--- config.mk ---
export PLATFORM = ihp-sg13g2
export DESIGN_NAME = fpmul_arbiter
export DESIGN_NICKNAME = d
export VERILOG_FILES = /design/src/rtl/fpmul_pkg.sv /design/src/rtl/fpmul_arbiter_rr_picker.sv /design/src/rtl/fpmul_arbiter.sv
export SDC_FILE = /design/constraint.sdc
export NUM_CORES = 1
export LEC_CHECK = 0
export BUFFER_PORTS_ARGS = -buffer_cell sg13g2_buf_2
export CAP_MARGIN = 20
export CORE_MARGIN = 25
export CORE_UTILIZATION = 40
export CTS_CLUSTER_DIAMETER = 150
export DETAILED_ROUTE_END_ITERATION = 12
export GPL_TIMING_DRIVEN = 1
export PLACE_DENSITY = 0.68
export SYNTH_ARGS = -nofsm -noshare
export SYNTH_HDL_FRONTEND = slang
export SYNTH_SLANG_ARGS = --single-unit
--- constraint.sdc ---
create_clock -name clk -period 1.6 [get_ports clk]
set_input_delay 0 -clock clk [delete_from_list [all_inputs] [get_ports clk]]
set_output_delay 0 -clock clk [all_outputs]
set_load 0.03 [all_outputs]
--- src/rtl/fpmul_pkg.sv ---
// rtl/fpmul_pkg.sv - shared state encoding and FP constants for the FpMul arbiter
package fpmul_pkg;

    typedef enum logic [1:0] {
        IDLE  = 2'd0,
        ISSUE = 2'd1,
        WAIT  = 2'd2,
        RESP  = 2'd3
    } state_t;

    localparam logic [31:0] FP_QNAN    = 32'h7FC00000;
    localparam logic [1:0]  RM_NEAREST = 2'b00;
    localparam logic [1:0]  RM_ZERO    = 2'b01;

endpackage

--- src/rtl/fpmul_arbiter_rr_picker.sv ---
// rtl/fpmul_arbiter_rr_picker.sv - combinational round-robin priority encoder (module rr_picker)
module rr_picker #(
    parameter int N  = 4,
    parameter int PW = (N > 1) ? $clog2(N) : 1
) (
    input  logic [N-1:0]  i_req,
    input  logic [PW-1:0] i_ptr,
    output logic [N-1:0]  o_grant,
    output logic [PW-1:0] o_idx,
    output logic          o_any
);

    // Scan from the farthest offset down to ptr so the nearest requester at or after ptr wins.
    always_comb begin
        o_idx = '0;
        o_any = 1'b0;
        for (int k = N - 1; k >= 0; k--) begin
            if (i_req[(int'(i_ptr) + k) % N]) begin
                o_any = 1'b1;
                o_idx = PW'((int'(i_ptr) + k) % N);
            end
        end
        o_grant = o_any ? (N'(1) << o_idx) : '0;
    end

endmodule

--- src/rtl/fpmul_arbiter.sv ---
// rtl/fpmul_arbiter.sv - round-robin sharing of one FpMul between N_REQ requesters; FPMUL_ARB_TIMEOUT_EN adds a WAIT watchdog
module fpmul_arbiter
    import fpmul_pkg::*;
#(
    parameter int N_REQ          = 4,
    parameter int D_LEN          = 32,
    parameter int TIMEOUT_CYCLES = 64
) (
    input  logic                   clk,
    input  logic                   rst_n,
    input  logic [N_REQ-1:0]       req_valid,
    output logic [N_REQ-1:0]       req_ready,
    input  logic [N_REQ*D_LEN-1:0] req_a,
    input  logic [N_REQ*D_LEN-1:0] req_b,
    input  logic [N_REQ*2-1:0]     req_rmode,
    output logic [N_REQ-1:0]       rsp_valid,
    input  logic [N_REQ-1:0]       rsp_ready,
    output logic [D_LEN-1:0]       rsp_data,
    output logic                   busy,
    output logic                   mul_start,
    output logic [D_LEN-1:0]       mul_a,
    output logic [D_LEN-1:0]       mul_b,
    output logic [1:0]             mul_round_mode,
    input  logic [D_LEN-1:0]       mul_result,
    input  logic                   mul_done
`ifdef FPMUL_ARB_TIMEOUT_EN
    ,
    output logic                   err_timeout
`endif
);

    localparam int PW = (N_REQ > 1) ? $clog2(N_REQ) : 1;

    state_t             r_state;
    logic [PW-1:0]      r_rr_ptr;
    logic [PW-1:0]      r_owner;
    logic               r_busy;
    logic               r_mul_start;
    logic [N_REQ-1:0]   r_rsp_valid;
    logic [D_LEN-1:0]   r_rsp_data;
    logic [D_LEN-1:0]   r_mul_a;
    logic [D_LEN-1:0]   r_mul_b;
    logic [1:0]         r_mul_rmode;

    logic [N_REQ-1:0]   w_grant;
    logic [PW-1:0]      w_idx;
    logic               w_any;

`ifdef FPMUL_ARB_TIMEOUT_EN
    localparam int WW = $clog2(TIMEOUT_CYCLES) + 1;
    logic [WW-1:0]      r_wdog;
    logic               r_err_timeout;
    assign err_timeout = r_err_timeout;
`endif

    rr_picker #(.N(N_REQ), .PW(PW)) u_picker (
        .i_req   (req_valid),
        .i_ptr   (r_rr_ptr),
        .o_grant (w_grant),
        .o_idx   (w_idx),
        .o_any   (w_any)
    );

    // Accept strobe is offered only while idle and never while reset is held.
    assign req_ready      = (r_state == IDLE && rst_n) ? w_grant : '0;
    assign rsp_valid      = r_rsp_valid;
    assign rsp_data       = r_rsp_data;
    assign busy           = r_busy;
    assign mul_start      = r_mul_start;
    assign mul_a          = r_mul_a;
    assign mul_b          = r_mul_b;
    assign mul_round_mode = r_mul_rmode;

    // Sequencer: grant -> one start pulse -> wait for done -> hold response until owner accepts.
    always_ff @(posedge clk or negedge rst_n) begin
        if (!rst_n) begin
            r_state     <= IDLE;
            r_rr_ptr    <= '0;
            r_owner     <= '0;
            r_busy      <= 1'b0;
            r_mul_start <= 1'b0;
            r_rsp_valid <= '0;
            r_rsp_data  <= '0;
            r_mul_a     <= '0;
            r_mul_b     <= '0;
            r_mul_rmode <= '0;
`ifdef FPMUL_ARB_TIMEOUT_EN
            r_wdog        <= '0;
            r_err_timeout <= 1'b0;
`endif
        end else begin
            r_mul_start <= 1'b0;
            case (r_state)
                IDLE: begin
                    if (w_any) begin
                        r_mul_a     <= req_a[w_idx*D_LEN +: D_LEN];
                        r_mul_b     <= req_b[w_idx*D_LEN +: D_LEN];
                        r_mul_rmode <= req_rmode[w_idx*2 +: 2];
                        r_owner     <= w_idx;
                        r_mul_start <= 1'b1;
                        r_busy      <= 1'b1;
                        r_state     <= ISSUE;
                    end
                end
                ISSUE: begin
`ifdef FPMUL_ARB_TIMEOUT_EN
                    r_wdog  <= '0;
`endif
                    r_state <= WAIT;
                end
                WAIT: begin
                    if (mul_done) begin
                        r_rsp_data  <= mul_result;
                        r_rsp_valid <= N_REQ'(1) << r_owner;
                        r_state     <= RESP;
                    end
`ifdef FPMUL_ARB_TIMEOUT_EN
                    else if (r_wdog == WW'(TIMEOUT_CYCLES - 1)) begin
                        r_rsp_data    <= D_LEN'(FP_QNAN);
                        r_rsp_valid   <= N_REQ'(1) << r_owner;
                        r_err_timeout <= 1'b1;
                        r_state       <= RESP;
                    end else begin
                        r_wdog <= r_wdog + 1'b1;
                    end
`endif
                end
                RESP: begin
                    if (rsp_ready[r_owner]) begin
                        r_rsp_valid <= '0;
                        r_rr_ptr    <= (r_owner == PW'(N_REQ - 1)) ? '0 : r_owner + 1'b1;
                        r_busy      <= 1'b0;
                        r_state     <= IDLE;
                    end
                end
                default: r_state <= IDLE;
            endcase
        end
    end

endmodule

==> impl_metrics.yaml, run 1 <==
timing:
  setup_viol: 0
  fmax_ghz: 0.661
  drv_fanout: 1
  max_slew_margin: 0.889
  drv_slew: 0
  finalClockSkew_ns: 0.00852
  fin_crit_sh: 0.946
  fin_crit_ns: 1.51
  worst_pin_slew_ns: 0.278
  rsz0062_at_grt: "false"
  setup_ws_ns: 0.0870
  finalSetupTns_ns: 0
  hold_viol_final: 0
clock_tree:
  cts_root_buffer: "buf_8"
  clk_pin_slew_worst_paths_ns: 0.03
  cts_max_level: 4
  cts.sinks: 110
  insertion_delay_ns: 0.31
  cts_buffer_depth: 2
  tritoncts: "done"
  cts_buffers: 17
critical_path:
  critPathLaunchType: "register"
  r2r_start: "r_rr_ptr[1]"
  cp.arrival_ns: 1.68
  end_kind: "register"
  path_max_fanout: 7
  crit_start: "r_rr_ptr[1]"
  path_class: "reg -> reg"
  crit_slowest_cell: "dfrbpq_2"
  worst_ep_required_time_ns: 1.77
  path_cells: "buf_8 -> nor2b_2 -> a22oi_1 -> buf_1 -> buf_2 -> buf_2 -> buf_1 -> and3_1 -> o21ai_1 -> a22oi_1"
  critPathMaxStageDelay_ns: 0.21
  r2r_cells: 10
min_path:
  min_path_cells: 4
  hold_class: "in -> reg"
  hold_start: "req_a[107]"
pwr:
  power_frac_clock: 0.152
  ir_worst_vdd_v: 0.0176
  p_leak_nw: 845
  p_switching_mw: 5.47
  p_seq_frac: 0.396
  p_int_mw: 9.82
  swShare: 0.358
  powerDensity_mw_per_mm2: 725
  combPwrFrac: 0.452
logic_synthesis:
  synthCells: 823
  synth_cell_types: 28
  ys_warn_count: 1
  syn_avg_cell_area_um2: 15.4
  ys_top_cells_by_area: "dfrbpq_1 42%, a221oi_1 7.8%, inv_1 7.2%"
  yosys.area.top_type: "dfrbpq_1"
  synth.net_count: 1130
  ys_ff_latch: 110
  seq_area_frac_synth: 0.425
  yosysTopAreaCellShare: 0.425
  syn_area_mm2: 0.0127
finish:
  areaGrowthSynthToFinish_pct: 66.0
  nNetsFinal: 1865
  layout-drive-gt1-share: 0.303
  diodes: 0
floorplan:
  initial_utilization: 0.411
  ioPinCount: 415
  rows: 46
  core_mm2: 0.0309
  chipHeight_um: 228
  die_area_mm2: 0.0521
  tap_cells: 0
  die-width_um: 228
route:
  drt_pass1_iterations: 4
  drc: 0
  antenna_left: 0
  num_vias: 9634
  drt_iter0_drc: 988
  drt-total-wl_um: 55300
  wl_per_cell_um: 35.5
  viasPerCell: 6.18
flow_run:
  cap_viol_max_count: 0
placement:
  dp_slack_ns: 0.138
  dp_hpwl_um: 37800
  io_buffer_count: 414
  gp_congestion: 0.646
status:
  violations: "max-fanout violations"
  status: "finished, violations left"
grt:
  grt_max_degree: 17
  antenna_found_initial: 0
  grtUsageTotal: 0.137
  overflow: 0
  grt_pass1_vias: 9528
  grt_pass1_wl_um: 78100
worst paths after layout:
path / endpoint / slack, ns
hold / removal: mul_a[11] / 0.01
max in group asynchronous: mul_a[14] / 0.74
setup / recovery: mul_a[13] / 0.09
hold reg to reg: mul_a[4] / 0.30
min in group asynchronous: mul_b[6] / 0.32
setup reg to reg: mul_a[13] / 0.09
synthesized netlist by cell type:
library cell and number:
and2_1 3, nand2b_1 7, nor4_1 1, o21ai_1 78, nand2_2 1, mux2_1 32
a21oi_1 101, inv_1 169, nand3_1 5, or2_1 1, buf_8 18, dfrbpq_1 110
buf_1 25, nor2b_1 4, buf_2 37, nand2_1 6, a21o_1 3, nor3_1 2
a21oi_2 1, mux4_1 1, buf_16 4, and3_1 67, nor2_1 5, nand3b_1 1
and4_1 2, a22oi_1 67, a221oi_1 68, buf_4 4
power groups by stage:
stage                     Combinational, mW  Clock, mW  Sequential, mW
after floorplan                        3.10          0            7.05
after global placement                 6.17          0            5.99
after detailed placement               6.23          0            6.00
after CTS                              6.62       2.35            5.99
after global routing                   7.39       2.44            6.14
final                                  6.90       2.33            6.05
registers in the layout, summed over array words and instances, names as in the netlist:
signal,flops
r_state,2
rsp_valid,4
mul_a,32
rsp_data,32
r_rr_ptr,2
r_owner,2
mul_round_mode,2
busy,1
mul_start,1
mul_b,32
what timing repair did:
item,CTS,global route
cloned,0,0
hold buffers,223,1
endpoints found under the hold margin,102,1
setup buffers,0,6
setup endpoints to repair,1,9
resized for setup,2,17
pin swaps,0,3
through the flow:
| step | utilization | power, mW | hold WS (ns) | cell area, um^2 | instances |
|---|---|---|---|---|---|
| 2_1_floorplan | - | 10.2 | 0.0970 | 12700 | 823 |
| 3_3_place_gp | 0.536 | 12.2 | 0.200 | 16500 | 1309 |
| 3_5_place_dp | 0.536 | 12.2 | 0.198 | 16500 | 1310 |
| 4_1_cts | 0.679 | 15.0 | 0.000118 | 21000 | 1552 |
| 5_1_grt | 0.682 | 16.0 | 0.00994 | 21100 | 1558 |
| 6_report | 0.682 | 15.3 | 0.0117 | 21100 | 1558 |
cells in the final DEF (no fill, tap or decap), drive strengths merged:
master | synthesis | layout
a21o | 3 | 3
a21oi | 102 | 102
a221oi | 68 | 68
a22oi | 67 | 67
and2 | 3 | 3
and3 | 67 | 67
and4 | 2 | 2
buf | 88 | 598
dfrbpq | 110 | 110
dlygate4sd3 | 0 | 223
inv | 169 | 171
mux2 | 32 | 32
mux4 | 1 | 1
nand2 | 7 | 7
nand2b | 7 | 7
nand3 | 5 | 5
nand3b | 1 | 1
nor2 | 5 | 5
nor2b | 4 | 4
nor3 | 2 | 2
nor4 | 1 | 1
o21ai | 78 | 78
or2 | 1 | 1
metal layers:
layer | vias up | GRT usage | wire, um
Metal4 | 20 | 0.0145 | 4660
Metal3 | 640 | 0.218 | 25100
Metal1 | 4453 | - | -
Metal5 | - | 0 | 126
Metal2 | 4521 | 0.329 | 25400
kinds of logic after synthesis:
kind of cell | count (synthesis) | synth area share
simple gates | 105 | 0.0941
compound gates | 318 | 0.267
flops | 110 | 0.425
mux | 33 | 0.0487
buf+inv | 257 | 0.166
final cells by class:
cell class,count,area (um^2)
clock buffers,17,749
fillers,1336,9810
multi-input cells,456,5210
inverters,169,920
clock inverters,2,10.9
repair buffers,804,8790
flip-flops and latches,110,5390
worst max-delay path: cells and delay by family (launching register included):
family,cells,cell delay (ns)
simple gates,2,0.24
flops,1,0.21
buf+inv,5,0.64
compound gates,3,0.29
Power figures use the tool's default switching activity.
==> run 2: changes to the inputs <==
Settings changed: CELL_PAD_IN_SITES_DETAIL_PLACEMENT set to 1, CELL_PAD_IN_SITES_GLOBAL_PLACEMENT set to 2, CORE_UTILIZATION 40 to 28, PLACE_DENSITY 0.68 to 0.8.
==> run 2 against run 1 <==
  * The flow still finishes with violations (max-fanout violations)
  * Largest power group unchanged
  * Critical path type unchanged
  * Cell area about the same
  * Critical endpoint is now mul_round_mode[1]
  * Sequential power about the same
  * Sequential share of layout area hardly changed
  * Via count is 3.2% lower
==> impl_metrics.yaml, run 2 (synthesized netlist as in run 1, its figures left out) <==
status:
  status: "finished, violations left"
  violations: "max-fanout violations"
timing:
  fin_crit_sh: 0.937
  drv_slew: 0
  hold_viol_final: 0
  drv_fanout: 1
  whs_ns: 0.0153
  finalSetupTns_ns: 0
  worst_pin_slew_ns: 0.332
  setup_ws_ns: 0.101
  rsz0062_at_grt: "false"
  fin_crit_ns: 1.50
  max_slew_margin: 0.868
  finalClockSkew_ns: 0.0160
  setup_viol: 0
  fmax_ghz: 0.667
critical_path:
  crit_slowest_cell: "dlygate4sd3_1"
  r2r_slack_ns: 0.10
  cp.arrival_ns: 1.67
  path_max_fanout: 7
  worst_ep_required_time_ns: 1.77
  critPathLaunchType: "register"
  worst-path-buf-inv: 4
  path_cells: "buf_1 -> nand2b_1 -> a221oi_1 -> buf_2 -> buf_8 -> a221oi_1 -> dlygate4sd3_1 -> a22oi_1"
  path_delay_family: "buffers and inverters"
  critPathMaxStageDelay_ns: 0.41
  end_kind: "register"
  cp_common_cell: "a221oi_1"
  path_class: "reg -> reg"
clock_tree:
  cts.sinks: 110
  tritoncts: "done"
  cts_root_buffer: "buf_8"
  cts_buffers: 17
  cts_buffer_depth: 2
  cts_max_level: 4
  clk_pin_slew_worst_paths_ns: 0.03
  insertion_delay_ns: 0.31
grt:
  overflow: 0
  grt_pass1_vias: 10044
  grt_pass1_wl_um: 85600
  grtUsageTotal: 0.113
  antenna_found_initial: 0
  grt_max_degree: 17
finish:
  fin_util: 0.477
  multi_input_area_mm2: 0.00521
  regArea_mm2: 0.00539
  fin_cells: 1552
  finalInstanceArea_mm2: 0.0211
  diodes: 0
  layout_commonest_cell: "buf_2"
  areaGrowthSynthToFinish_pct: 65.8
  final_cell_mix: "439 x buf_2, 214 x dlygate4sd3_1, 171 x inv_1, 122 x buf_1, 109 x dfrbpq_1"
  layout-drive-gt1-share: 0.311
  nFillCells: 3136
  nNetsFinal: 1859
floorplan:
  core_mm2: 0.0441
  initial_utilization: 0.288
  die-width_um: 263
  ioPinCount: 415
  rows: 55
  chipHeight_um: 263
  die_area_mm2: 0.0691
  tap_cells: 0
route:
  antenna_left: 0
  viasPerCell: 6.01
  drc: 0
  wl_per_cell_um: 39.1
  drt-total-wl_um: 60700
  drt_iter0_drc: 565
  num_vias: 9325
  drt_pass1_iterations: 5
placement:
  gp_congestion: 0.644
  dp_slack_ns: 0.0823
  io_buffer_count: 414
  placed_area_mm2: 0.0167
  place_inst: 1312
  dp_hpwl_um: 43000
pwr:
  ir_worst_vdd_v: 0.0121
  powerDensity_mw_per_mm2: 738
  p_leak_nw: 1470
  finalPower_mw: 15.5
min_path:
  hold_class: "in -> reg"
flow_run:
  cap_viol_max_count: 0
run 2: cell types whose count changed in the layout (fill, tap and decap cells not counted), sizes merged:
cell and delta:
dlygate4sd3 -9, buf +2, dlygate4sd2 +1
run 2: cell type report:
cell class                      instances  area share
Multi-Input combinational cell        456       0.248
Timing Repair Buffer                  798       0.417
Inverter                              169      0.0437
Clock buffer                           17      0.0356
Sequential cell                       110       0.256
Clock inverter                          2    0.000517
run 2: worst register-to-register path, delay by kind of cell, from the launching register on:
kind | cells | stage delay, ns
AO/OA/AOI/OAI | 3 | 0.31
buffers and inverters | 4 | 0.76
flip-flops | 1 | 0.20
AND/OR/NAND/NOR | 1 | 0.10
run 2: routing by layer:
metal	global-route usage	vias to the layer above	routed length (um)
Metal1	-	4447	-
Metal2	0.275	4625	30800
Metal3	0.180	253	27600
Metal4	0.00794	0	2260
Metal5	0	-	0
run 2: timing repair:
action | CTS | global route
endpoints found under the hold margin | 99 | 0
pin swaps | 1 | 3
hold buffers | 215 | 0
setup buffers | 1 | 5
resized for setup | 0 | 14
gates cloned | 0 | 0
setup endpoints to repair | 1 | 11
run 2: worst paths after layout:
| path | start | end | cells after the start |
|---|---|---|---|
| worst max-delay path | r_rr_ptr[0] | mul_round_mode[1] | 8 |
| worst min-delay path | req_a[21] | mul_a[21] | 5 |
| worst max register to register | r_rr_ptr[0] | mul_round_mode[1] | 8 |
| worst min register to register | rsp_valid[3] | rsp_valid[3] | 2 |
| max in group asynchronous | rst_n | mul_a[24] | 3 |
| min in group asynchronous | rst_n | mul_b[29] | 2 |
run 2: power breakdown:
| part | total (mW) | internal (mW) | switching (mW) |
|---|---|---|---|
| logic | 7.09 | 2.85 | 4.23 |
| registers | 6.05 | 5.53 | 0.525 |
| clock network | 2.40 | 1.50 | 0.893 |
| total | 15.5 | 9.88 | 5.65 |
==> run 3: changes to the inputs <==
Clock period 1.6 ns to 1.55 ns, I/O delays scaled along.
==> run 3 against run 2 <==
  * Via count shrank 0.33%
  * The run still ends with max-fanout violations unresolved
  * Routed wire length shrank 0.33%
  * Critical endpoint is now mul_b[24]
  * Fmax grew 3.1%
  * Largest power group unchanged
  * Critical path depth is the same
  * Non-clock buffer count grew 1
  * Hold slack lost 0.0037 ns
==> impl_metrics.yaml, run 3 (synthesized netlist as in run 1, its figures left out) <==
pwr:
  swShare: 0.363
  p_int_mw: 10.2
  p_switching_mw: 5.83
  power_frac_clock: 0.154
  powerDensity_mw_per_mm2: 761
  p_seq_frac: 0.389
  combPwrFrac: 0.457
  p_leak_nw: 1480
  ir_worst_vdd_v: 0.0116
  finalPower_mw: 16.0
critical_path:
  r2r_start: "r_rr_ptr[1]"
  crit_start: "r_rr_ptr[1]"
  r2r_cells: 8
  end_kind: "register"
  r2r_slack_ns: 0.1
  critPathLaunchType: "register"
  path_cells: "inv_1 -> a221oi_1 -> buf_4 -> buf_2 -> buf_1 -> a21oi_1 -> o21ai_1 -> a22oi_1"
  crit_slowest_cell: "dfrbpq_2"
  crit_end: "mul_b[24]"
  path_delay_family: "buffers and inverters"
  cp.arrival_ns: 1.63
  critPathMaxStageDelay_ns: 0.21
  worst_ep_required_time_ns: 1.73
  path_class: "reg -> reg"
  path_max_fanout: 8
  worst-path-buf-inv: 4
  crit_cells: 8
  r2r_end: "mul_b[24]"
finish:
  layout-drive-gt1-share: 0.316
  fin_util: 0.478
  diodes: 0
  final_cell_mix: "444 x buf_2, 215 x dlygate4sd3_1, 171 x inv_1, 115 x buf_1, 109 x dfrbpq_1"
  nFillCells: 3087
  nNetsFinal: 1860
  regArea_mm2: 0.00539
  layout_commonest_cell: "buf_2"
  areaGrowthSynthToFinish_pct: 66.1
  finalInstanceArea_mm2: 0.0211
  multi_input_area_mm2: 0.00521
route:
  top_layer: "Metal5"
  drc: 0
  viasPerCell: 5.98
  antenna_left: 0
  metal3_length_um: 27500
  wl_metal2_um: 31100
  drt_pass1_iterations: 5
  drt_iter0_drc: 804
  wl_per_cell_um: 39.0
  wl_metal4_um: 1980
  drt-total-wl_um: 60500
  num_vias: 9294
timing:
  setup_ws_ns: 0.0967
  drv_fanout: 1
  fin_crit_ns: 1.45
  rsz0062_at_grt: "true"
  finalClockSkew_ns: 0.0192
  drv_slew: 0
  fin_crit_sh: 0.938
  hold_viol_final: 0
  finalSetupTns_ns: 0
  max_slew_margin: 0.800
  setup_viol: 0
  fmax_ghz: 0.688
  worst_pin_slew_ns: 0.501
grt:
  overflow: 0
  antenna_found_initial: 0
  grt_max_degree: 17
  grt_pass1_wl_um: 84800
  grt_pass1_vias: 9895
  grtUsageTotal: 0.112
clock_tree:
  cts_buffer_depth: 2
  clk_pin_slew_worst_paths_ns: 0.03
  cts.sinks: 110
  cts_buffers: 17
  cts_max_level: 4
  tritoncts: "done"
  cts_root_buffer: "buf_8"
  insertion_delay_ns: 0.31
floorplan:
  rows: 55
  chipHeight_um: 263
  die_area_mm2: 0.0691
  initial_utilization: 0.288
  core_mm2: 0.0441
  ioPinCount: 415
  die-width_um: 263
  tap_cells: 0
placement:
  io_buffer_count: 414
  dp_hpwl_um: 43300
  dp_slack_ns: 0.108
  placed_area_mm2: 0.0167
  gp_congestion: 0.646
status:
  violations: "max-fanout violations"
  status: "finished, violations left"
min_path:
  hold_class: "in -> reg"
  min_path_cells: 5
flow_run:
  cap_viol_max_count: 0
==> run 3: cell types whose count changed in the layout (fill, tap and decap cells not counted), sizes merged <==
cell and change:
dlygate4sd3 +1, dlygate4sd2 -1, buf +1
==> run 3: layer usage <==
metal,GRT usage,vias to the layer above
Metal5,0,-
Metal4,0.00406,4
Metal3,0.179,286
Metal2,0.274,4550
Metal1,-,4454
==> run 3: layout make-up <==
class	count	share of cell area
repair buffers	799	0.418
flip-flops and latches	110	0.256
multi-input cells	456	0.247
clock buffers	17	0.0355
inverters	169	0.0436
clock inverters	2	0.000516
==> run 3: worst min path at each step <==
stage | from | endpoint | slack, ns
after floorplan | rst_n | busy | 0.1
after global placement | mul_result[2] | rsp_data[2] | 0.20
after detailed placement | mul_result[16] | rsp_data[16] | 0.19
after CTS | req_a[54] | mul_a[22] | 0.0005
after global routing | req_a[34] | mul_a[2] | 0.002
final | req_a[46] | mul_a[14] | 0.01
==> run 3: worst reg2reg max path, stage by stage, from the launching register on <==
cell	delay (ns)
dfrbpq_2	0.21
inv_1	0.06
a221oi_1	0.21
buf_4	0.18
buf_2	0.14
buf_1	0.19
a21oi_1	0.14
o21ai_1	0.11
a22oi_1	0.09
==> run 3: timing repair <==
item | CTS | global route
setup buffers | 1 | 2
pin swaps | 1 | 4
endpoints found under the hold margin | 99 | 2
endpoints found under the setup margin | 1 | 41
hold buffers | 213 | 2
resized for setup | 3 | 17
==> run 3: power groups by stage <==
stage	sequential [mW]	combinational [mW]	clock, mW
floorplan	7.28	3.20	0
global placement	6.15	6.68	0
detailed placement	6.19	6.76	0
CTS	6.17	7.14	2.50
global route	6.34	7.91	2.62
finish	6.24	7.34	2.47
==> run 3: through the flow <==
step | instances | hold WS [ns]
2_1_floorplan | 823 | 0.0970
3_3_place_gp | 1316 | 0.197
3_5_place_dp | 1316 | 0.194
4_1_cts | 1549 | 0.000548
5_1_grt | 1553 | 0.00241
6_report | 1553 | 0.0116
